This run uses the IHP SG13G2 PDK with a modified .lib file. The gates' delay, capacitance and power values were changed, so the results differ from those of the original IHP SG13G2. The other PDK files (.lef, .gds, wire RC) are unchanged.

==> config.mk <==
export PLATFORM = ihp-sg13g2
export DESIGN_NAME = dds_cfg_ctrl
export DESIGN_NICKNAME = d
export VERILOG_FILES = /design/src/rtl/dds_cfg_ctrl.sv
export SDC_FILE = /design/constraint.sdc
export NUM_CORES = 1
export LEC_CHECK = 0
export BUFFER_PORTS_ARGS = -buffer_cell sg13g2_buf_4
export CAP_MARGIN = 30
export CORE_MARGIN = 22
export CORE_UTILIZATION = 53
export DETAILED_ROUTE_END_ITERATION = 6
export GPL_TIMING_DRIVEN = 0
export LIB_FILES = /design/modified/sg13g2_stdcell_typ_1p20V_25C.lib
export PLACE_DENSITY_LB_ADDON = 0.05
export SYNTH_ARGS = -nofsm -noshare
export SYNTH_HDL_FRONTEND = slang
export SYNTH_SLANG_ARGS = --single-unit
export TNS_END_PERCENT = 100
==> constraint.sdc <==
create_clock -name i_clk -period 5.02 [get_ports i_clk]
set_clock_uncertainty 0.05 [all_clocks]
set_input_delay 0.753 -clock i_clk [delete_from_list [all_inputs] [get_ports i_clk]]
set_output_delay 0.753 -clock i_clk [all_outputs]
set_load 0.1 [all_outputs]
==> src/rtl/dds_cfg_ctrl.sv <==
// dds_cfg_ctrl: parses checksummed command frames from the UART byte stream
// and drives the DDS configuration (tuning word, amplitude, mode).
// Frame: A5 | CMD | payload (N bytes, MSB first) | CHK, CHK = XOR(CMD, payload).
// The tuning word is applied only on a phase-accumulator wrap.
//
// state     | meaning
// ----------+---------------------------------------------------
// S_IDLE    | waiting for SYNC (0xA5); other bytes dropped
// S_CMD     | expecting command byte
// S_PAYLOAD | shifting payload bytes into the shadow register
// S_CHECK   | expecting checksum byte; commit or reject
module dds_cfg_ctrl #(
    parameter int              PW       = 32,
    parameter logic [PW-1:0]   RESET_TW = PW'(32'h0100_0000),
    parameter int              TIMEOUT  = 100000
) (
    input  logic          i_clk,
    input  logic          i_rst,
    input  logic [7:0]    i_rx_data,
    input  logic          i_rx_valid,
    input  logic          i_phase_wrap,
    output logic [PW-1:0] o_tuning_word,
    output logic [7:0]    o_amplitude,
    output logic          o_ook_en,
    output logic          o_out_en,
    output logic          o_tw_pending,
    output logic          o_busy,
    output logic          o_cfg_ok,
    output logic          o_cfg_err
);

    localparam int NB   = PW / 8;
    localparam int CW   = $clog2(NB + 1);
    localparam int TMW  = $clog2(TIMEOUT + 1);

    localparam logic [1:0] S_IDLE    = 2'd0;
    localparam logic [1:0] S_CMD     = 2'd1;
    localparam logic [1:0] S_PAYLOAD = 2'd2;
    localparam logic [1:0] S_CHECK   = 2'd3;

    localparam logic [7:0] SYNC     = 8'hA5;
    localparam logic [7:0] CMD_TW   = 8'h01;
    localparam logic [7:0] CMD_AMP  = 8'h02;
    localparam logic [7:0] CMD_MODE = 8'h03;

    logic [1:0]    r_state;
    logic [7:0]    r_cmd;
    logic [7:0]    r_xor;
    logic [CW-1:0] r_cnt;
    logic [PW-1:0] r_shadow;
    logic [TMW-1:0] r_tmo_cnt;
    logic          r_busy;
    logic          r_cfg_ok;
    logic          r_cfg_err;
    logic [7:0]    r_amp;
    logic          r_ook_en;
    logic          r_out_en;
    logic [PW-1:0] r_tw;
    logic [PW-1:0] r_tw_commit;
    logic          r_tw_pending;

    logic [1:0]    w_state_nxt;
    logic          w_timeout;
    logic          w_known;
    logic          w_accept;

    // A byte in the expiry cycle wins over the timeout.
    assign w_timeout = (r_state != S_IDLE) && !i_rx_valid
                       && (r_tmo_cnt == TMW'(TIMEOUT - 1));
    assign w_known   = (i_rx_data == CMD_TW) || (i_rx_data == CMD_AMP)
                       || (i_rx_data == CMD_MODE);
    assign w_accept  = (r_state == S_CHECK) && i_rx_valid && (i_rx_data == r_xor);

    // Next-state decode for the frame parser.
    always_comb begin
        w_state_nxt = r_state;
        if (w_timeout) begin
            w_state_nxt = S_IDLE;
        end else if (i_rx_valid) begin
            case (r_state)
                S_IDLE:    if (i_rx_data == SYNC) w_state_nxt = S_CMD;
                S_CMD:     w_state_nxt = w_known ? S_PAYLOAD : S_IDLE;
                S_PAYLOAD: if (r_cnt == CW'(1)) w_state_nxt = S_CHECK;
                default:   w_state_nxt = S_IDLE;
            endcase
        end
    end

    // Parser datapath, status pulses, amplitude and mode registers.
    always_ff @(posedge i_clk or posedge i_rst) begin
        if (i_rst) begin
            r_state   <= S_IDLE;
            r_cmd     <= '0;
            r_xor     <= '0;
            r_cnt     <= '0;
            r_shadow  <= '0;
            r_busy    <= 1'b0;
            r_cfg_ok  <= 1'b0;
            r_cfg_err <= 1'b0;
            r_amp     <= 8'hFF;
            r_ook_en  <= 1'b0;
            r_out_en  <= 1'b0;
        end else begin
            r_state   <= w_state_nxt;
            r_busy    <= (w_state_nxt != S_IDLE);
            r_cfg_ok  <= 1'b0;
            r_cfg_err <= w_timeout;
            if (i_rx_valid) begin
                case (r_state)
                    S_CMD: begin
                        if (w_known) begin
                            r_cmd    <= i_rx_data;
                            r_xor    <= i_rx_data;
                            r_cnt    <= (i_rx_data == CMD_TW) ? CW'(NB) : CW'(1);
                            r_shadow <= '0;
                        end else begin
                            r_cfg_err <= 1'b1;
                        end
                    end
                    S_PAYLOAD: begin
                        r_shadow <= {r_shadow[PW-9:0], i_rx_data};
                        r_xor    <= r_xor ^ i_rx_data;
                        r_cnt    <= r_cnt - CW'(1);
                    end
                    S_CHECK: begin
                        if (w_accept) begin
                            r_cfg_ok <= 1'b1;
                            if (r_cmd == CMD_AMP) r_amp <= r_shadow[7:0];
                            if (r_cmd == CMD_MODE) begin
                                r_ook_en <= r_shadow[0];
                                r_out_en <= r_shadow[1];
                            end
                        end else begin
                            r_cfg_err <= 1'b1;
                        end
                    end
                    default: ;
                endcase
            end
        end
    end

    // Inter-byte idle counter; cleared by every byte and held at zero in IDLE.
    always_ff @(posedge i_clk or posedge i_rst) begin
        if (i_rst) begin
            r_tmo_cnt <= '0;
        end else if ((r_state == S_IDLE) || i_rx_valid || w_timeout) begin
            r_tmo_cnt <= '0;
        end else begin
            r_tmo_cnt <= r_tmo_cnt + TMW'(1);
        end
    end

    // Tuning word staging: a fresh commit takes priority over a coincident
    // wrap, so only the newest word is ever applied and never on its commit edge.
    always_ff @(posedge i_clk or posedge i_rst) begin
        if (i_rst) begin
            r_tw         <= RESET_TW;
            r_tw_commit  <= '0;
            r_tw_pending <= 1'b0;
        end else if (w_accept && (r_cmd == CMD_TW)) begin
            r_tw_commit  <= r_shadow;
            r_tw_pending <= 1'b1;
        end else if (r_tw_pending && i_phase_wrap) begin
            r_tw         <= r_tw_commit;
            r_tw_pending <= 1'b0;
        end
    end

    assign o_tuning_word = r_tw;
    assign o_amplitude   = r_amp;
    assign o_ook_en      = r_ook_en;
    assign o_out_en      = r_out_en;
    assign o_tw_pending  = r_tw_pending;
    assign o_busy        = r_busy;
    assign o_cfg_ok      = r_cfg_ok;
    assign o_cfg_err     = r_cfg_err;

endmodule

==> ihp-sg13g2_excerpts/config.mk <==
# Some lines of ihp-sg13g2/config.mk
# The design's config.mk overrides what is set with ?=.
export DONT_USE_CELLS += \
sg13g2_lgcp_1 \
sg13g2_sighold \
sg13g2_slgcp_1 \
sg13g2_dfrbp_2
export CORE_MARGIN ?= 17.5
export PLACE_DENSITY ?= 0.65
export MIN_ROUTING_LAYER    ?= Metal2
export MAX_ROUTING_LAYER    ?= Metal5
==> ihp-sg13g2_excerpts/tech.lef <==
# Some lines of ihp-sg13g2/lef/sg13g2_tech.lef
LAYER Metal1
  TYPE ROUTING ;
  DIRECTION HORIZONTAL ;
  PITCH 0.42 ;
  WIDTH 0.16 ;
END Metal1
LAYER Metal2
  TYPE ROUTING ;
  DIRECTION VERTICAL ;
  PITCH 0.48 ;
  WIDTH 0.20 ;
END Metal2
LAYER Metal3
  TYPE ROUTING ;
  DIRECTION HORIZONTAL ;
  PITCH 0.42 ;
  WIDTH 0.20 ;
END Metal3
LAYER Metal4
  TYPE ROUTING ;
  DIRECTION VERTICAL ;
  PITCH 0.48 ;
  WIDTH 0.20 ;
END Metal4
LAYER Metal5
  TYPE ROUTING ;
  DIRECTION HORIZONTAL ;
  PITCH 0.42 ;
  WIDTH 0.20 ;
END Metal5
# Some lines of ihp-sg13g2/lef/sg13g2_stdcell.lef
SITE CoreSite
  CLASS CORE ;
  SIZE 0.48 BY 3.78 ;
END CoreSite
==> ihp-sg13g2_excerpts/setRC.tcl <==
# Some lines of ihp-sg13g2/setRC.tcl
# kohm/um and pF/um, for estimates until the routed wires are extracted.
set_layer_rc -layer Metal2 -resistance 2.53519E-03 -capacitance 1.69121E-04
set_layer_rc -layer Metal3 -resistance 1.54329E-03 -capacitance 1.82832E-04
set_layer_rc -layer Metal4 -resistance 6.31424E-04 -capacitance 1.66454E-04
set_layer_rc -layer Metal5 -resistance 6.84051E-04 -capacitance 8.57431E-05
set_wire_rc -signal -resistance 2.07259E-03 -capacitance 1.73072E-04
set_wire_rc -clock -resistance 2.48603E-03 -capacitance 1.44812E-04
==> ihp-sg13g2_excerpts/modified/cells.lib <==
/* Modified .lib (not the original IHP SG13G2 values) */
/* Excerpt of the modified library that the flow read. It holds, for a selection of cell families,
   the type with the most total area after synthesis (run 1). Some cells of the worst setup path
   after layout (run 1) are included. Delay tables are given for some arcs of that path, cut to the
   rows and columns near its slews and loads. Where several tables fit an arc's edges, the slowest
   sets its delay; tables that set no delay on this path are left out. Further tables are examples,
   with their first few index points only. Everything else is left out. */
/* /design/modified/sg13g2_stdcell_typ_1p20V_25C.lib (modified) */
library (sg13g2_stdcell_typ_1p20V_25C) {
  delay_model : table_lookup;
  capacitive_load_unit (1,pf);
  leakage_power_unit : "1pW";
  time_unit : "1ns";
  voltage_unit : "1V";
  input_threshold_pct_fall : 50;
  input_threshold_pct_rise : 50;
  nom_voltage : 1.2;
  output_threshold_pct_fall : 50;
  output_threshold_pct_rise : 50;
  slew_lower_threshold_pct_fall : 20;
  slew_lower_threshold_pct_rise : 20;
  slew_upper_threshold_pct_fall : 80;
  slew_upper_threshold_pct_rise : 80;
  power_lut_template (POWER_7x7ds1) {
    variable_1 : input_transition_time;
    variable_2 : total_output_net_capacitance;
  }
  lu_table_template (TIMING_DELAY_7x7ds1) {
    variable_1 : input_net_transition;
    variable_2 : total_output_net_capacitance;
  }
  power_lut_template (passive_POWER_7x1ds1) {
    variable_1 : input_transition_time;
  }
  cell (sg13g2_a21oi_1) {
    area : 9.072;
    cell_leakage_power : 115.622;
    pin (Y) {
      direction : "output";
      function : "!((A1*A2)+B1)";
      timing () {
        related_pin : "A1";
        timing_sense : negative_unate;
        timing_type : combinational;
        cell_rise (TIMING_DELAY_7x7ds1) {
          index_1 ("0.0186, 0.0966");
          index_2 ("0.001, 0.0234");
          values ( \
            "0.0591069, 0.225166", \
            "0.0915362, 0.266064" \
          );
        }
      }
    }
    pin (A1) {
      direction : "input";
      capacitance : 0.00346601;
    }
    pin (A2) {
      direction : "input";
      capacitance : 0.00350691;
    }
    pin (B1) {
      direction : "input";
      capacitance : 0.00331003;
    }
  }
  cell (sg13g2_and2_1) {
    area : 9.072;
    cell_leakage_power : 227.056;
    pin (X) {
      direction : "output";
      function : "(A*B)";
      timing () {
        related_pin : "A";
        timing_sense : positive_unate;
        timing_type : combinational;
        cell_rise (TIMING_DELAY_7x7ds1) {
          index_1 ("0.0186, 0.0966");
          index_2 ("0.001, 0.0234");
          values ( \
            "0.0623196, 0.126977", \
            "0.092578, 0.15815" \
          );
        }
      }
    }
    pin (A) {
      direction : "input";
      capacitance : 0.00231373;
    }
    pin (B) {
      direction : "input";
      capacitance : 0.00230787;
    }
  }
  cell (sg13g2_buf_1) {
    area : 7.2576;
    pin (X) {
      direction : "output";
      function : "A";
      timing () {
        related_pin : "A";
        timing_sense : positive_unate;
        timing_type : combinational;
        cell_rise (TIMING_DELAY_7x7ds1) {
          index_1 ("0.0186, 0.0966, 0.174");
          index_2 ("0.039, 0.0648");
          values ( \
            "0.181136, 0.263134", \
            "0.219877, 0.301747", \
            "0.244351, 0.326358" \
          );
        }
      }
    }
    pin (A) {
      direction : "input";
      capacitance : 0.00219549;
    }
  }
  cell (sg13g2_buf_4) {
    area : 14.5152;
    pin (X) {
      direction : "output";
      function : "A";
      timing () {
        related_pin : "A";
        timing_sense : positive_unate;
        timing_type : combinational;
        cell_rise (TIMING_DELAY_7x7ds1) {
          index_1 ("0.0186, 0.0966");
          index_2 ("0.001, 0.0936");
          values ( \
            "0.0807835, 0.166978", \
            "0.128321, 0.215864" \
          );
        }
      }
    }
    pin (A) {
      direction : "input";
      capacitance : 0.00359109;
    }
  }
  cell (sg13g2_buf_8) {
    area : 23.5872;
    cell_leakage_power : 782.74;
    pin (X) {
      direction : "output";
      function : "A";
      timing () {
        related_pin : "A";
        timing_sense : positive_unate;
        timing_type : combinational;
        cell_rise (TIMING_DELAY_7x7ds1) {
          index_1 ("0.0966, 0.174, 0.3294");
          index_2 ("0.001, 0.1872");
          values ( \
            "0.106793, 0.191172", \
            "0.134835, 0.221452", \
            "0.175382, 0.267087" \
          );
        }
      }
    }
    pin (A) {
      direction : "input";
      capacitance : 0.00830881;
    }
  }
  cell (sg13g2_dfrbpq_1) {
    area : 48.9888;
    cell_leakage_power : 1061.87;
    pin (Q) {
      direction : "output";
      function : "IQ";
      timing () {
        related_pin : "CLK";
        timing_sense : non_unate;
        timing_type : rising_edge;
        cell_rise (TIMING_DELAY_7x7ds1) {
          index_1 ("0.0186, 0.0966, 0.174");
          index_2 ("0.001, 0.0234");
          values ( \
            "0.196953, 0.279161", \
            "0.244293, 0.327225", \
            "0.276636, 0.359415" \
          );
        }
      }
    }
    pin (CLK) {
      direction : "input";
      capacitance : 0.00274198;
      internal_power () {
        rise_power (passive_POWER_7x1ds1) {
          index_1 ("0.0186, 0.0966");
          values ( \
            "0.0177853, 0.0171634" \
          );
        }
      }
    }
    pin (D) {
      direction : "input";
      capacitance : 0.00140542;
    }
    pin (RESET_B) {
      direction : "input";
      capacitance : 0.00503579;
    }
    ff (IQ,IQN) {
      clear : "RESET_B'";
      clocked_on : "CLK";
      next_state : "D";
    }
  }
  cell (sg13g2_inv_1) {
    area : 5.4432;
    cell_leakage_power : 99.5451;
    pin (Y) {
      direction : "output";
      function : "!(A)";
      timing () {
        related_pin : "A";
        timing_sense : negative_unate;
        timing_type : combinational;
        cell_rise (TIMING_DELAY_7x7ds1) {
          index_1 ("0.0186, 0.0966, 0.174");
          index_2 ("0.001, 0.0234");
          values ( \
            "0.0294075, 0.121403", \
            "0.0569618, 0.182152", \
            "0.0707268, 0.230273" \
          );
        }
      }
    }
    pin (A) {
      direction : "input";
      capacitance : 0.00286745;
    }
  }
  cell (sg13g2_mux2_1) {
    area : 18.144;
    cell_leakage_power : 302.997;
    pin (X) {
      direction : "output";
      function : "(!S*A0)+(S*A1)";
      timing () {
        related_pin : "S";
        timing_sense : negative_unate;
        timing_type : combinational;
        when : "(A0 * !A1)";
        cell_fall (TIMING_DELAY_7x7ds1) {
          index_1 ("0.0966, 0.174, 0.3294");
          index_2 ("0.001, 0.0234");
          values ( \
            "0.166832, 0.230857", \
            "0.187468, 0.251378", \
            "0.217069, 0.28107" \
          );
        }
      }
      internal_power () {
        related_pin : "S";
        rise_power (POWER_7x7ds1) {
          index_1 ("0.0186, 0.0966, 0.174");
          index_2 ("0.001, 0.0234");
          values ( \
            "0.014069, 0.0146589", \
            "0.0139274, 0.0144874", \
            "0.0138791, 0.0143293" \
          );
        }
      }
    }
    pin (A0) {
      direction : "input";
      capacitance : 0.00278055;
    }
    pin (A1) {
      direction : "input";
      capacitance : 0.00288461;
    }
    pin (S) {
      direction : "input";
      capacitance : 0.00505031;
    }
  }
  cell (sg13g2_nand3_1) {
    area : 9.072;
    cell_leakage_power : 132.521;
    pin (Y) {
      direction : "output";
      function : "!(A*B*C)";
      timing () {
        related_pin : "C";
        timing_sense : negative_unate;
        timing_type : combinational;
        cell_fall (TIMING_DELAY_7x7ds1) {
          index_1 ("0.174, 0.3294");
          index_2 ("0.001, 0.0234");
          values ( \
            "0.0958934, 0.240176", \
            "0.118319, 0.283612" \
          );
        }
      }
      internal_power () {
        related_pin : "C";
        rise_power (POWER_7x7ds1) {
          index_1 ("0.0186, 0.0966");
          index_2 ("0.001, 0.0234");
          values ( \
            "0.00239822, 0.00241038", \
            "0.00218173, 0.00230158" \
          );
        }
      }
    }
    pin (A) {
      direction : "input";
      capacitance : 0.00239021;
    }
    pin (B) {
      direction : "input";
      capacitance : 0.00249788;
    }
    pin (C) {
      direction : "input";
      capacitance : 0.00247271;
    }
  }
  cell (sg13g2_nor2_1) {
    area : 7.2576;
    cell_leakage_power : 164.189;
    pin (Y) {
      direction : "output";
      function : "!(A+B)";
      timing () {
        related_pin : "A";
        timing_sense : negative_unate;
        timing_type : combinational;
        cell_rise (TIMING_DELAY_7x7ds1) {
          index_1 ("0.0966, 0.174, 0.3294");
          index_2 ("0.001, 0.0234");
          values ( \
            "0.0984159, 0.30606", \
            "0.117702, 0.346794", \
            "0.141307, 0.418446" \
          );
        }
      }
    }
    pin (A) {
      direction : "input";
      capacitance : 0.00291905;
    }
    pin (B) {
      direction : "input";
      capacitance : 0.0028023;
    }
  }
  cell (sg13g2_nor4_2) {
    area : 21.7728;
    pin (Y) {
      direction : "output";
      function : "!(A+B+C+D)";
      timing () {
        related_pin : "D";
        timing_sense : negative_unate;
        timing_type : combinational;
        cell_rise (TIMING_DELAY_7x7ds1) {
          index_1 ("0.0186, 0.0966, 0.174");
          index_2 ("0.001, 0.0468, 0.078");
          values ( \
            "0.0933989, 0.509871, 0.786938", \
            "0.129806, 0.548296, 0.826434", \
            "0.156615, 0.589254, 0.867121" \
          );
        }
      }
    }
    pin (A) {
      direction : "input";
      capacitance : 0.00552852;
    }
    pin (B) {
      direction : "input";
      capacitance : 0.00548847;
    }
    pin (C) {
      direction : "input";
      capacitance : 0.00544518;
    }
    pin (D) {
      direction : "input";
      capacitance : 0.00531261;
    }
  }
  cell (sg13g2_o21ai_1) {
    area : 9.072;
    cell_leakage_power : 226.686;
    pin (Y) {
      direction : "output";
      function : "!((A1+A2)*B1)";
      timing () {
        related_pin : "A1";
        timing_sense : negative_unate;
        timing_type : combinational;
        cell_rise (TIMING_DELAY_7x7ds1) {
          index_1 ("0.0186, 0.0966, 0.174");
          index_2 ("0.001, 0.0234");
          values ( \
            "0.103604, 0.346622", \
            "0.14779, 0.39685", \
            "0.17652, 0.439836" \
          );
        }
      }
    }
    pin (A1) {
      direction : "input";
      capacitance : 0.0034727;
    }
    pin (A2) {
      direction : "input";
      capacitance : 0.00344082;
    }
    pin (B1) {
      direction : "input";
      capacitance : 0.00330592;
    }
  }
  cell (sg13g2_or3_1) {
    area : 12.7008;
    cell_leakage_power : 236.531;
    pin (X) {
      direction : "output";
      function : "(A+B+C)";
      timing () {
        related_pin : "A";
        timing_sense : positive_unate;
        timing_type : combinational;
        cell_rise (TIMING_DELAY_7x7ds1) {
          index_1 ("0.0186, 0.0966, 0.174");
          index_2 ("0.001, 0.0234, 0.039");
          values ( \
            "0.0555185, 0.113689, 0.15128", \
            "0.0906801, 0.14919, 0.186746", \
            "0.114586, 0.174035, 0.211558" \
          );
        }
      }
    }
    pin (A) {
      direction : "input";
      capacitance : 0.00300931;
    }
    pin (B) {
      direction : "input";
      capacitance : 0.00293205;
    }
    pin (C) {
      direction : "input";
      capacitance : 0.00278757;
    }
  }
  cell (sg13g2_xor2_1) {
    area : 14.5152;
    cell_leakage_power : 380.723;
    pin (X) {
      direction : "output";
      function : "(A^B)";
      timing () {
        related_pin : "A";
        timing_sense : non_unate;
        timing_type : combinational;
        cell_rise (TIMING_DELAY_7x7ds1) {
          index_1 ("0.0186, 0.0966, 0.174");
          index_2 ("0.001, 0.0234, 0.039");
          values ( \
            "0.071646, 0.232614, 0.34286", \
            "0.106554, 0.272996, 0.383601", \
            "0.127917, 0.306989, 0.41852" \
          );
        }
      }
    }
    pin (A) {
      direction : "input";
      capacitance : 0.00614744;
    }
    pin (B) {
      direction : "input";
      capacitance : 0.0054951;
    }
  }
}
The following results are with the modified .lib, not the original.
Yosys cells after proc, flatten, opt, wreduce, memory -nomap -nowiden
Cells that the tools add are included.
{"block": "totals", "ff_bits": 148, "latchBits": 0, "ram_bits": 0, "romBits": 0, "in_bits": 12, "out_inout_bits": 46, "wordCells": 77, "memories": 0}
{"block": "classes", "addsub": 2, "multipliers": 0, "div_mod_pow": 0, "magnitude_cmp": 0, "eq_ne": 14, "shifts": 0, "mux": 23, "n_bitwise": 2, "n_reduce_logical": 21}
{"operator": "$pmux 32 s2", "n": 1}
{"operator": "$eq 8x2->1 const B", "n": 4}
{"operator": "$mux 32", "n": 1}
{"operator": "$add 17x1->17 const B", "n": 1}
{"operator": "$eq 17x17->1 const B", "n": 1}
{"operator": "$mux 17", "n": 1}
{"operator": "$eq 8x1->1 const B", "n": 2}
{"operator": "$pmux 8 s2", "n": 1}
{"operator": "$mux 2", "n": 5}
{"operator": "$eq 8x8->1", "n": 1}
{"operator": "$eq 8x8->1 const B", "n": 1}
{"operator": "$mux 1", "n": 8}
{"operator": "$mux 8", "n": 1}
{"operator": "$reduce_and 4->1", "n": 2}
{"operator": "$reduce_bool 2->1", "n": 4}
{"operator": "$xor 8x8->8", "n": 1}
{"operator": "$logic_and 1x1->1", "n": 6}
{"operator": "$mux 3", "n": 2}
{"operator": "$pmux 2 s3", "n": 1}
{"operator": "$pmux 3 s2", "n": 1}
{"operator": "$reduce_and 3->1", "n": 2}
{"operator": "$eq 2x2->1 const B", "n": 2}
{"operator": "$logic_or 1x1->1", "n": 4}
{"operator": "$eq 3x1->1 const B", "n": 1}
{"operator": "other kinds (8)", "n": 8}

Longest topological paths before layout
Gate-level depths: netlist (run 1).
{"block": "depth", "depth_word": 8, "mapped_depth": 8, "depth_no_buf": 5}

Worst setup path after synthesis (run 1)
OpenSTA, ideal clock, no wires.
{"block": "synth_path", "kind": "input port to flip-flop", "start": "in i_rx_data[5]", "end": "reg r_tw[0], in the netlist o_tuning_word[0]", "setup_ps": 160, "t_arrival_ps": 1868, "t_required_ps": 4810, "path_slack_ps": 2942, "path_stages": 8, "n_path_buf": 3, "path_cell_list": "buf_8 > xnor2_1 > nand4_1 > nor3_2 > a21o_2 > buf_8 > buf_16 > mux2_1"}
{"block": "synth_via", "elab_chain_len": 5}
{"element": "from (decl)", "line_no": "19", "rtl": "input logic [7:0] i_rx_data,"}
{"element": "$eq 8x8->1", "line_no": "72", "rtl": "assign w_accept = (r_state == S_CHECK) && i_rx_valid && (i_rx_data == r_xor);"}
{"element": "$logic_and 1x1->1", "line_no": "72"}
{"element": "$logic_and 1x1->1", "line_no": "161", "rtl": "end else if (w_accept && (r_cmd == CMD_TW)) begin"}
{"element": "$not 1->1 (no line)"}
{"element": "$reduce_and 2->1 (no line)"}
{"element": "to (signal assigned)", "line_no": "165", "rtl": "r_tw <= r_tw_commit;"}
{"element": "to (decl)", "line_no": "58", "rtl": "logic [PW-1:0] r_tw;"}
Every way passes these cells.
A chain may end at the register's enable or synchronous reset.

Final worst setup path (run 1)
{"block": "layout_path", "start": "in i_rx_valid", "end": "reg r_tw_commit[13]"}
{"block": "layout_via", "elab_chain_len": 3}
{"element": "from (decl)", "line_no": "20", "rtl": "input logic i_rx_valid,"}
{"element": "$logic_and 1x1->1 (2 in series)", "line_no": "72"}
{"element": "$logic_and 1x1->1", "line_no": "161"}
{"element": "to (signal assigned)", "line_no": "162", "rtl": "r_tw_commit <= r_shadow;"}
{"element": "to (decl)", "line_no": "59", "rtl": "logic [PW-1:0] r_tw_commit;"}
Every way passes these cells.

Use of the excerpt's cells after synthesis (run 1)
{"cell_type": "dfrbpq_1", "n": 148, "area_um2": 7250.3}
{"cell_type": "mux2_1", "n": 77, "area_um2": 1397.1}
{"cell_type": "nand3_1", "n": 48, "area_um2": 435.5}
{"cell_type": "o21ai_1", "n": 47, "area_um2": 426.4}
{"cell_type": "inv_1", "n": 48, "area_um2": 261.3}
{"cell_type": "nor2_1", "n": 31, "area_um2": 225.0}
{"cell_type": "xor2_1", "n": 15, "area_um2": 217.7}
{"cell_type": "buf_8", "n": 8, "area_um2": 188.7}
{"cell_type": "a21oi_1", "n": 12, "area_um2": 108.9}
{"cell_type": "and2_1", "n": 12, "area_um2": 108.9}
{"cell_type": "buf_1", "n": 11, "area_um2": 79.8}
{"cell_type": "buf_4", "n": 5, "area_um2": 72.6}
{"cell_type": "nor4_2", "n": 2, "area_um2": 43.5}
{"cell_type": "or3_1", "n": 3, "area_um2": 38.1}
{"cell_type": "types not in the excerpt (15)", "n": 68, "area_um2": 843.7}
{"cell_type": "total", "n": 535, "area_um2": 11697.4}

Slew, load and delay along the final worst setup path (run 1)
Loads are pin plus wire capacitance. Wire resistance can move a delay away from a plain table lookup.
{"block": "layout_path_start", "kind": "input port to flip-flop", "input_arrival_ns": 0.7530}
{"cell_type": "buf_4", "pins": "A->X", "edges": "rise->rise", "wire_delay_in_ns": 0.0001, "input_slew_ns": 0.0001, "output_load_pF": 0.0122, "arc_delay_ns": 0.0799}
{"cell_type": "buf_2", "pins": "A->X", "edges": "rise->rise", "wire_delay_in_ns": 0.0003, "input_slew_ns": 0.0325, "output_load_pF": 0.0194, "arc_delay_ns": 0.1034}
{"cell_type": "buf_1", "pins": "A->X", "edges": "rise->rise", "wire_delay_in_ns": 0.0002, "input_slew_ns": 0.0566, "output_load_pF": 0.0402, "arc_delay_ns": 0.2036}
{"cell_type": "nand3_1", "pins": "C->Y", "edges": "rise->fall", "wire_delay_in_ns": 0.0001, "input_slew_ns": 0.1925, "output_load_pF": 0.0158, "arc_delay_ns": 0.1955}
{"cell_type": "nor2_1", "pins": "A->Y", "edges": "fall->rise", "wire_delay_in_ns": 0.0002, "input_slew_ns": 0.1535, "output_load_pF": 0.0040, "arc_delay_ns": 0.1424}
{"cell_type": "nand2_1", "pins": "B->Y", "edges": "rise->fall", "wire_delay_in_ns": 0.0000, "input_slew_ns": 0.0970, "output_load_pF": 0.0064, "arc_delay_ns": 0.0820}
{"cell_type": "nor4_2", "pins": "D->Y", "edges": "fall->rise", "wire_delay_in_ns": 0.0000, "input_slew_ns": 0.0635, "output_load_pF": 0.0037, "arc_delay_ns": 0.1386}
{"cell_type": "buf_2", "pins": "A->X", "edges": "rise->rise", "wire_delay_in_ns": 0.0000, "input_slew_ns": 0.1554, "output_load_pF": 0.0640, "arc_delay_ns": 0.2363}
{"cell_type": "buf_8", "pins": "A->X", "edges": "rise->rise", "wire_delay_in_ns": 0.0017, "input_slew_ns": 0.1562, "output_load_pF": 0.0198, "arc_delay_ns": 0.1370}
{"cell_type": "buf_1", "pins": "A->X", "edges": "rise->rise", "wire_delay_in_ns": 0.0002, "input_slew_ns": 0.0338, "output_load_pF": 0.0643, "arc_delay_ns": 0.2679}
{"cell_type": "mux2_1", "pins": "S->X", "edges": "rise->fall", "wire_delay_in_ns": 0.0022, "input_slew_ns": 0.3031, "output_load_pF": 0.0036, "arc_delay_ns": 0.2196}
{"block": "layout_path_end", "t_arrival_ns": 2.5643, "t_required_ns": 5.2449, "path_slack_ns": 2.6805}

The following results are with the modified .lib, not the original.
==> load_flow_metrics.sql, run 1 <==
INSERT INTO impl_metrics (metric_group, metric, value, unit) VALUES
('cells_and_area', 'instances_no_fill', '696', ''),
('floorplanning', 'core_region_area', '0.0219', 'mm2'),
('worst_hold_path', 'whs_path_depth', '1', ''),
('yosys', 'postSynthCellCount', '535', ''),
('floorplanning', 'floorplan.die_area', '0.0371', 'mm2'),
('clock_tree', 'postCtsSetupBuffers', '0', ''),
('placed_design', 'place.port_buffers', '52', ''),
('sta', 'setup_repair_after_global_routing_missed_its_margin', 'no', ''),
('setup_path', 'worstSetupEndpointType', 'register', ''),
('clock_tree', 'cts_tree', 'built', ''),
('setup_path', 'timing.critical_path.required', '5.24', 'ns'),
('placed_design', 'hpwl', '14200', 'um'),
('floorplanning', 'die_height', '193', 'um'),
('power_and_ir_drop', 'power.leakage', '0.818', 'uW'),
('setup_path', 'timing.critical_path.fanout_max', '8', ''),
('cells_and_area', 'final.fill_count', '998', ''),
('global_route', 'grt_pass1_vias', '4524', ''),
('placed_design', 'numPlacedInstances', '635', ''),
('clock_tree', 'clkTransAtPathRegs', '0.03', 'ns'),
('setup_path', 'crit_path_arrival_time', '2.56', 'ns'),
('cells_and_area', 'post_route_cells_drive_above_1_share', '18.5', '%'),
('drt', 'detailroute.wirelength.metal4', '179', 'um'),
('yosys', 'synth_fp_nets', '547', ''),
('yosys', 'syn-mean-instance-area', '21.9', 'um2'),
('sta', 'final_total_negative_setup_slack', '0', 'ns'),
('drt', 'post-route-drc-count', '0', ''),
('sta', 'timing.hold.ws', '0.273', 'ns'),
('sta', 'fin_crit', '2.34', 'ns'),
('yosys', 'most_repeated_cell_in_the_gate_level_netlist_after_synthesis', 'sg13g2_dfrbpq_1', ''),
('sta', 'max_freq', '427', 'MHz'),
('yosys', 'netlist_top_cells_area', 'sg13g2_dfrbpq_1 62%, sg13g2_mux2_1 12%, sg13g2_nand3_1 3.7%', ''),
('drt', 'iteration_count_of_the_initial_detailed_routing_pass', '4', ''),
('floorplanning', 'row_count', '39', ''),
('floorplanning', 'die_w', '193', 'um'),
('placed_design', 'gp_congestion', '0.493', ''),
('yosys', 'netlist-cell-type-count', '29', ''),
('outcome', 'result_of_the_run', 'finished with violations', ''),
('sta', 'layout_worst_path_cycle_share', '46.6', '%'),
('placed_design', 'detailed_place.area', '0.0128', 'mm2'),
('worst_hold_path', 'worst_hold_path_type', 'reg -> reg', ''),
('sta', 'pins_over_their_fanout_limit', '1', ''),
('cells_and_area', 'antennaDiodeCount', '0', ''),
('sta', 'timing_max_transition_violations_final', '0', ''),
('global_route', 'grt_pass1_wl', '30300', 'um'),
('sta', 'final.setup.worst_slack', '2.68', 'ns'),
('run', 'max-cap-violations', '0', ''),
('yosys', 'synth.cells.most_frequent', '148 x sg13g2_dfrbpq_1, 77 x sg13g2_mux2_1, 48 x sg13g2_inv_1, 48 x sg13g2_nand3_1, 47 x sg13g2_o21ai_1', ''),
('sta', 'timing_hold_violations_final', '0', ''),
('clock_tree', 'clkSinkCount', '148', ''),
('yosys', 'post-synth-top-area-fraction', '62.0', '%'),
('drt', 'routed_wirelength', '19100', 'um'),
('placed_design', 'pre_cts_slack', '2.26', 'ns'),
('power_and_ir_drop', 'vdd_ir_drop_max', '3920', 'uV'),
('setup_path', 'worst-setup-path-type', 'in -> reg', ''),
('clock_tree', 'cts_resized', '0', ''),
('yosys', 'synth_top_area_cell', 'sg13g2_dfrbpq_1', ''),
('yosys', 'synth_area', '0.0117', 'mm2'),
('clock_tree', 'max-clock-path-buffers', '3', ''),
('outcome', 'violated_checks', 'fanout limit', ''),
('worst_hold_path', 'worstHoldEndpoint', 'r_cmd[2]', ''),
('floorplanning', 'initial_core_util', '53.5', '%'),
('yosys', 'seq_area_frac_synth', '62.0', '%'),
('global_route', 'grt_max_degree', '17', ''),
('global_route', 'grt_overall_usage', '7.22', '%'),
('worst_hold_path', 'timing.hold.worst.start', 'r_cmd[2]', ''),
('yosys', 'synth_register_bits', '148', ''),
('sta', 'max-slew-margin-rel', '83.2', '%'),
('floorplanning', 'floorplan.io_pins', '58', ''),
('drt', 'drt_first_iter_violations', '230', ''),
('sta', 'tightest_slew', '0.422', 'ns'),
('yosys', 'yosys_most_used_dff', 'sg13g2_dfrbpq_1', '');
-- metrics by stage --
stage / total power, uW / util, %
floorplan: 2620 / -
detailed placement: 2620 / 58.5
CTS: 4600 / 65.7
finish: 4580 / 65.7
global route: 4660 / 65.7
global placement: 2650 / 56.9
-- routing by layer --
| layer | GRT usage (%) | share of wire (%) | vias up |
|---|---|---|---|
| Metal2 | 18.8 | 56 | 1854 |
| Metal1 | - | - | 2243 |
| Metal4 | 0 | 0.94 | 0 |
| Metal3 | 11.0 | 43 | 45 |
| Metal5 | 0 | 0 | - |
-- sequential cells by signal, indices dropped and copies added (netlist names), 2 cells and up --
name	flops
r_cnt	3
r_xor	8
o_amplitude	8
r_state	2
r_tmo_cnt	17
r_shadow	32
r_cmd	8
r_tw_commit	32
o_tuning_word	32
-- cell usage in the layout, fill, tap and decap left out, drive strengths merged --
cell type,count
or3,3
or2,3
a21o,2
nand2b,6
o21ai,47
dfrbpq,148
xnor2,9
nor4,7
nand4,5
mux2,77
nor3,6
and3,1
buf,184
nor2,31
a21oi,12
xor2,15
nand3,48
inv,60
nand2,15
and4,4
and2,12
nor2b,1
-- worst max-delay path: stages --
cell and delay (ns):
sg13g2_buf_4 0.08, sg13g2_buf_2 0.10, sg13g2_buf_1 0.20, sg13g2_nand3_1 0.20
sg13g2_nor2_1 0.14, sg13g2_nand2_1 0.08, sg13g2_nor4_2 0.14, sg13g2_buf_2 0.24
sg13g2_buf_8 0.14, sg13g2_buf_1 0.27, sg13g2_mux2_1 0.22
-- kinds of logic (layout without fill, tap and decap cells) --
logic type | after synthesis | in the layout | synth area share, %
xor gates and xnor gates | 24 | 24 | 2.98
AOI/OAI and AO/OA | 61 | 61 | 4.81
buffers and inverters | 83 | 244 | 7.24
muxes | 77 | 77 | 11.9
and+or+nand+nor | 142 | 142 | 11.0
DFF | 148 | 148 | 62.0
-- final cells by class --
type / count / area [um2] / share of cell area (%)
buffer: 35 / 586 / 4.08
clock buffer: 49 / 1500 / 10.5
clock inverter: 12 / 65.3 / 0.455
inverter: 48 / 261 / 1.82
multi-input combinational: 304 / 3600 / 25.1
sequential: 148 / 7250 / 50.5
timing repair buffer: 100 / 1100 / 7.68
-- report_power, final --
part	internal, uW	switching [uW]
combinational	24.3	31.3
sequential	2540	6.67
clock	1580	401
-- how the worst max path moves through the flow --
stage	to	start	cells after the start	slack, ns
2_1_floorplan	o_amplitude[0]	i_rst	1	0.25
3_5_place_dp	r_tw_commit[12]	i_rx_valid	11	2.26
6_report	r_tw_commit[13]	i_rx_valid	11	2.68
4_1_cts	r_tw_commit[13]	i_rx_valid	11	2.68
3_3_place_gp	o_tuning_word[7]	i_rst	2	-1.08
5_1_grt	r_tw_commit[11]	i_rx_valid	11	2.51
Power figures use the tool's default switching activity.
==> run 2, diff against run 1 <==
- CORE_UTILIZATION: 53 -> 56
- clock period: 5.02 -> 2.4 ns (I/O delays scaled with it)
The following results are with the modified .lib, not the original.
==> run 2 against run 1 <==
Effect of this change:
- the run still ends with fanout limit unresolved
- combinational power grew 110%
- via count up 2.5%
- non-clock buffer count fell by 1
- setup slack lost 2.4 ns
- critical path depth down 1
- cell area is essentially flat
- core utilization up 3.7 points
- total power up 110%
- wire length grew 0.20%
- critical endpoint is now r_xor[4]
- largest cell class unchanged
- largest power group unchanged
==> load_flow_metrics.sql, run 2 (synthesis gave the netlist of run 1 again) <==
INSERT INTO impl_metrics (metric_group, metric, value, unit) VALUES
('worst_hold_path', 'worst_hold_path_type', 'in -> reg', ''),
('setup_path', 'max_stage_delay', '0.28', 'ns'),
('clock_tree', 'max-clock-path-buffers', '3', ''),
('placed_design', 'numPlacedInstances', '634', ''),
('global_route', 'number_of_antenna_violations_at_the_first_check_in_global_routing', '0', ''),
('global_route', 'grt_overflow_total', '0', ''),
('outcome', 'violated_checks', 'fanout limit', ''),
('floorplanning', 'floorplan.die_area', '0.0355', 'mm2'),
('drt', 'drt_first_iter_violations', '205', ''),
('clock_tree', 'worstSkewPairLatency', '0.42', 'ns'),
('sta', 'max-slew-margin-rel', '82.3', '%'),
('global_route', 'grt_pass1_vias', '4614', ''),
('sta', 'layout_worst_path_cycle_share', '86.5', '%'),
('drt', 'total_number_of_vias', '4244', ''),
('sta', 'fin_crit', '2.08', 'ns'),
('setup_path', 'path_delay_family', 'buffers and inverters', ''),
('power_and_ir_drop', 'vdd_ir_drop_max', '4830', 'uV'),
('cells_and_area', 'layout_common_cells', '148 x sg13g2_dfrbpq_1, 77 x sg13g2_mux2_1, 59 x sg13g2_inv_1', ''),
('sta', 'final-setup-viol-count', '0', ''),
('clock_tree', 'cts_hold_repair.buffers', '0', ''),
('drt', 'post-route-drc-count', '0', ''),
('setup_path', 'timing.critical_path.required', '2.60', 'ns'),
('cells_and_area', 'post_route_cells_drive_above_1_share', '18.7', '%'),
('worst_hold_path', 'worstHoldEndpoint', 'r_shadow[5]', ''),
('cells_and_area', 'antennaDiodeCount', '0', ''),
('setup_path', 'rr_endpoint', 'r_xor[4]', ''),
('setup_path', 'worstSetupEndpointType', 'register', ''),
('drt', 'route.detailed.vias_per_inst', '6.11', ''),
('setup_path', 'rr_startpoint', 'r_state[1]', ''),
('cells_and_area', 'finish.net_count', '697', ''),
('cells_and_area', 'instances_no_fill', '695', ''),
('drt', 'drt-wirelength-per-cell', '27.5', 'um'),
('cells_and_area', 'multi_input_gate_area_in_the_final_layout', '0.00360', 'mm2'),
('setup_path', 'critical_path.startpoint_type', 'register', ''),
('setup_path', 'worst_path_cell_chain', 'nor2b_1 > and2_1 > buf_1 > buf_1 > a21o_1 > buf_8 > buf_16 > buf_1 > o21ai_1 > nor2_1', ''),
('power_and_ir_drop', 'power-per-cell-area', '667', 'mW/mm2'),
('sta', 'setup_repair_after_global_routing_missed_its_margin', 'no', ''),
('sta', 'final.setup.worst_slack', '0.323', 'ns'),
('cells_and_area', 'final.fill_count', '926', ''),
('clock_tree', 'postCtsSetupBuffers', '0', ''),
('worst_hold_path', 'whs_path_depth', '3', ''),
('cells_and_area', 'regArea', '0.00725', 'mm2'),
('outcome', 'result_of_the_run', 'finished with violations', ''),
('drt', 'ant_nets', '0', ''),
('global_route', 'grt_overall_usage', '7.38', '%'),
('clock_tree', 'clkTransAtPathRegs', '0.03', 'ns'),
('sta', 'timing.hold.ws', '0.111', 'ns'),
('clock_tree', 'cts_resized', '0', ''),
('setup_path', 'reg2reg_depth', '10', ''),
('sta', 'timing_max_transition_violations_final', '0', ''),
('clock_tree', 'cts-htree-levels', '5', ''),
('cells_and_area', 'syn2layout_area_growth', '22.8', '%'),
('floorplanning', 'row_count', '38', ''),
('clock_tree', 'cts_tree', 'built', ''),
('floorplanning', 'die_height', '189', 'um'),
('placed_design', 'hpwl', '14200', 'um'),
('setup_path', 'crit_path_arrival_time', '2.28', 'ns'),
('setup_path', 'reg2reg_setup_slack', '0.32', 'ns'),
('clock_tree', 'clkSinkCount', '148', ''),
('setup_path', 'worst-setup-path-type', 'reg -> reg', ''),
('placed_design', 'gp_congestion', '0.503', ''),
('sta', 'max_freq', '482', 'MHz'),
('power_and_ir_drop', 'power.leakage', '0.712', 'uW'),
('sta', 'tightest_slew', '0.444', 'ns'),
('drt', 'routed_wirelength', '19100', 'um'),
('setup_path', 'timing.critical_path.fanout_max', '8', ''),
('placed_design', 'place.port_buffers', '52', ''),
('drt', 'iteration_count_of_the_initial_detailed_routing_pass', '4', ''),
('floorplanning', 'core_region_area', '0.0207', 'mm2'),
('cells_and_area', 'mostFrequentLayoutCell', 'sg13g2_dfrbpq_1', ''),
('setup_path', 'critical-path-slowest-cell', 'sg13g2_dfrbpq_1', ''),
('sta', 'pins_over_their_fanout_limit', '1', ''),
('clock_tree', 'cts.root.buffer_cell', 'sg13g2_buf_8', ''),
('worst_hold_path', 'timing.hold.worst.start', 'i_rx_data[5]', ''),
('floorplanning', 'die_w', '189', 'um'),
('floorplanning', 'initial_core_util', '56.6', '%'),
('global_route', 'grt_pass1_wl', '30600', 'um'),
('run', 'max-cap-violations', '0', ''),
('sta', 'timing_hold_violations_final', '0', ''),
('floorplanning', 'floorplan.io_pins', '58', ''),
('cells_and_area', 'finish.utilization', '69.5', '%'),
('setup_path', 'critical_path.n_buffers_inverters', '5', ''),
('clock_tree', 'cts_made_buffers', '49', ''),
('setup_path', 'worst_path_most_repeated_cell', 'sg13g2_buf_1', ''),
('placed_design', 'pre_cts_slack', '-0.00406', 'ns'),
('floorplanning', 'tapCellCount', '0', ''),
('global_route', 'grt_max_degree', '17', '');
run 2: changes by cell type in the layout (fill, tap and decap cells not counted), sizes merged:
cell  previous run  this run
buf            184       183
run 2: worst max path at each step:
stage	end	slack (ns)	from	cells after the start
5_1_grt	r_xor[3]	0.12	r_state[1]	10
3_5_place_dp	r_tw_commit[26]	-0.004	i_rx_valid	11
2_1_floorplan	o_tuning_word[0]	0.72	i_rx_data[5]	8
3_3_place_gp	r_tmo_cnt[8]	0.29	i_rst	2
4_1_cts	r_xor[4]	0.34	r_state[1]	10
6_report	r_xor[4]	0.32	r_state[1]	10
run 2: worst register-to-register path, delay by kind of cell (launching register included):
kind / cells / stage delay [ns]
compound gates: 2 / 0.35
flops: 1 / 0.28
simple gates: 3 / 0.46
buf+inv: 5 / 0.77
run 2: power breakdown:
group          total, uW  internal (uW)  switching, uW
clock network       4140           3300            839
registers           5320           5310           14.0
logic                116           50.7           65.2
run 2: through the flow:
stage / cell area [um2] / setup TNS (ns) / power, uW
global placement: 12500 / 0 / 5470
CTS: 14400 / 0 / 9600
detailed placement: 12800 / -0.0104 / 5480
floorplan: 11700 / 0 / 5440
finish: 14400 / 0 / 9580
global route: 14400 / 0 / 9730
run 2: per-layer routing:
layer	share of wire (%)	vias up	GRT usage, %	wire length [um]
Metal2	56	1959	18.8	10700
Metal3	43	46	11.4	8140
Metal5	0	-	0	0
Metal4	1.7	0	0.201	323
Metal1	-	2239	-	-
run 2: cell type report:
cell class / count / area share (%)
multi-input combinational: 304 / 25.1
clock inverter: 12 / 0.455
clock buffer: 49 / 10.5
timing repair buffer: 99 / 7.63
sequential: 148 / 50.5
buffer: 35 / 4.08
inverter: 48 / 1.86
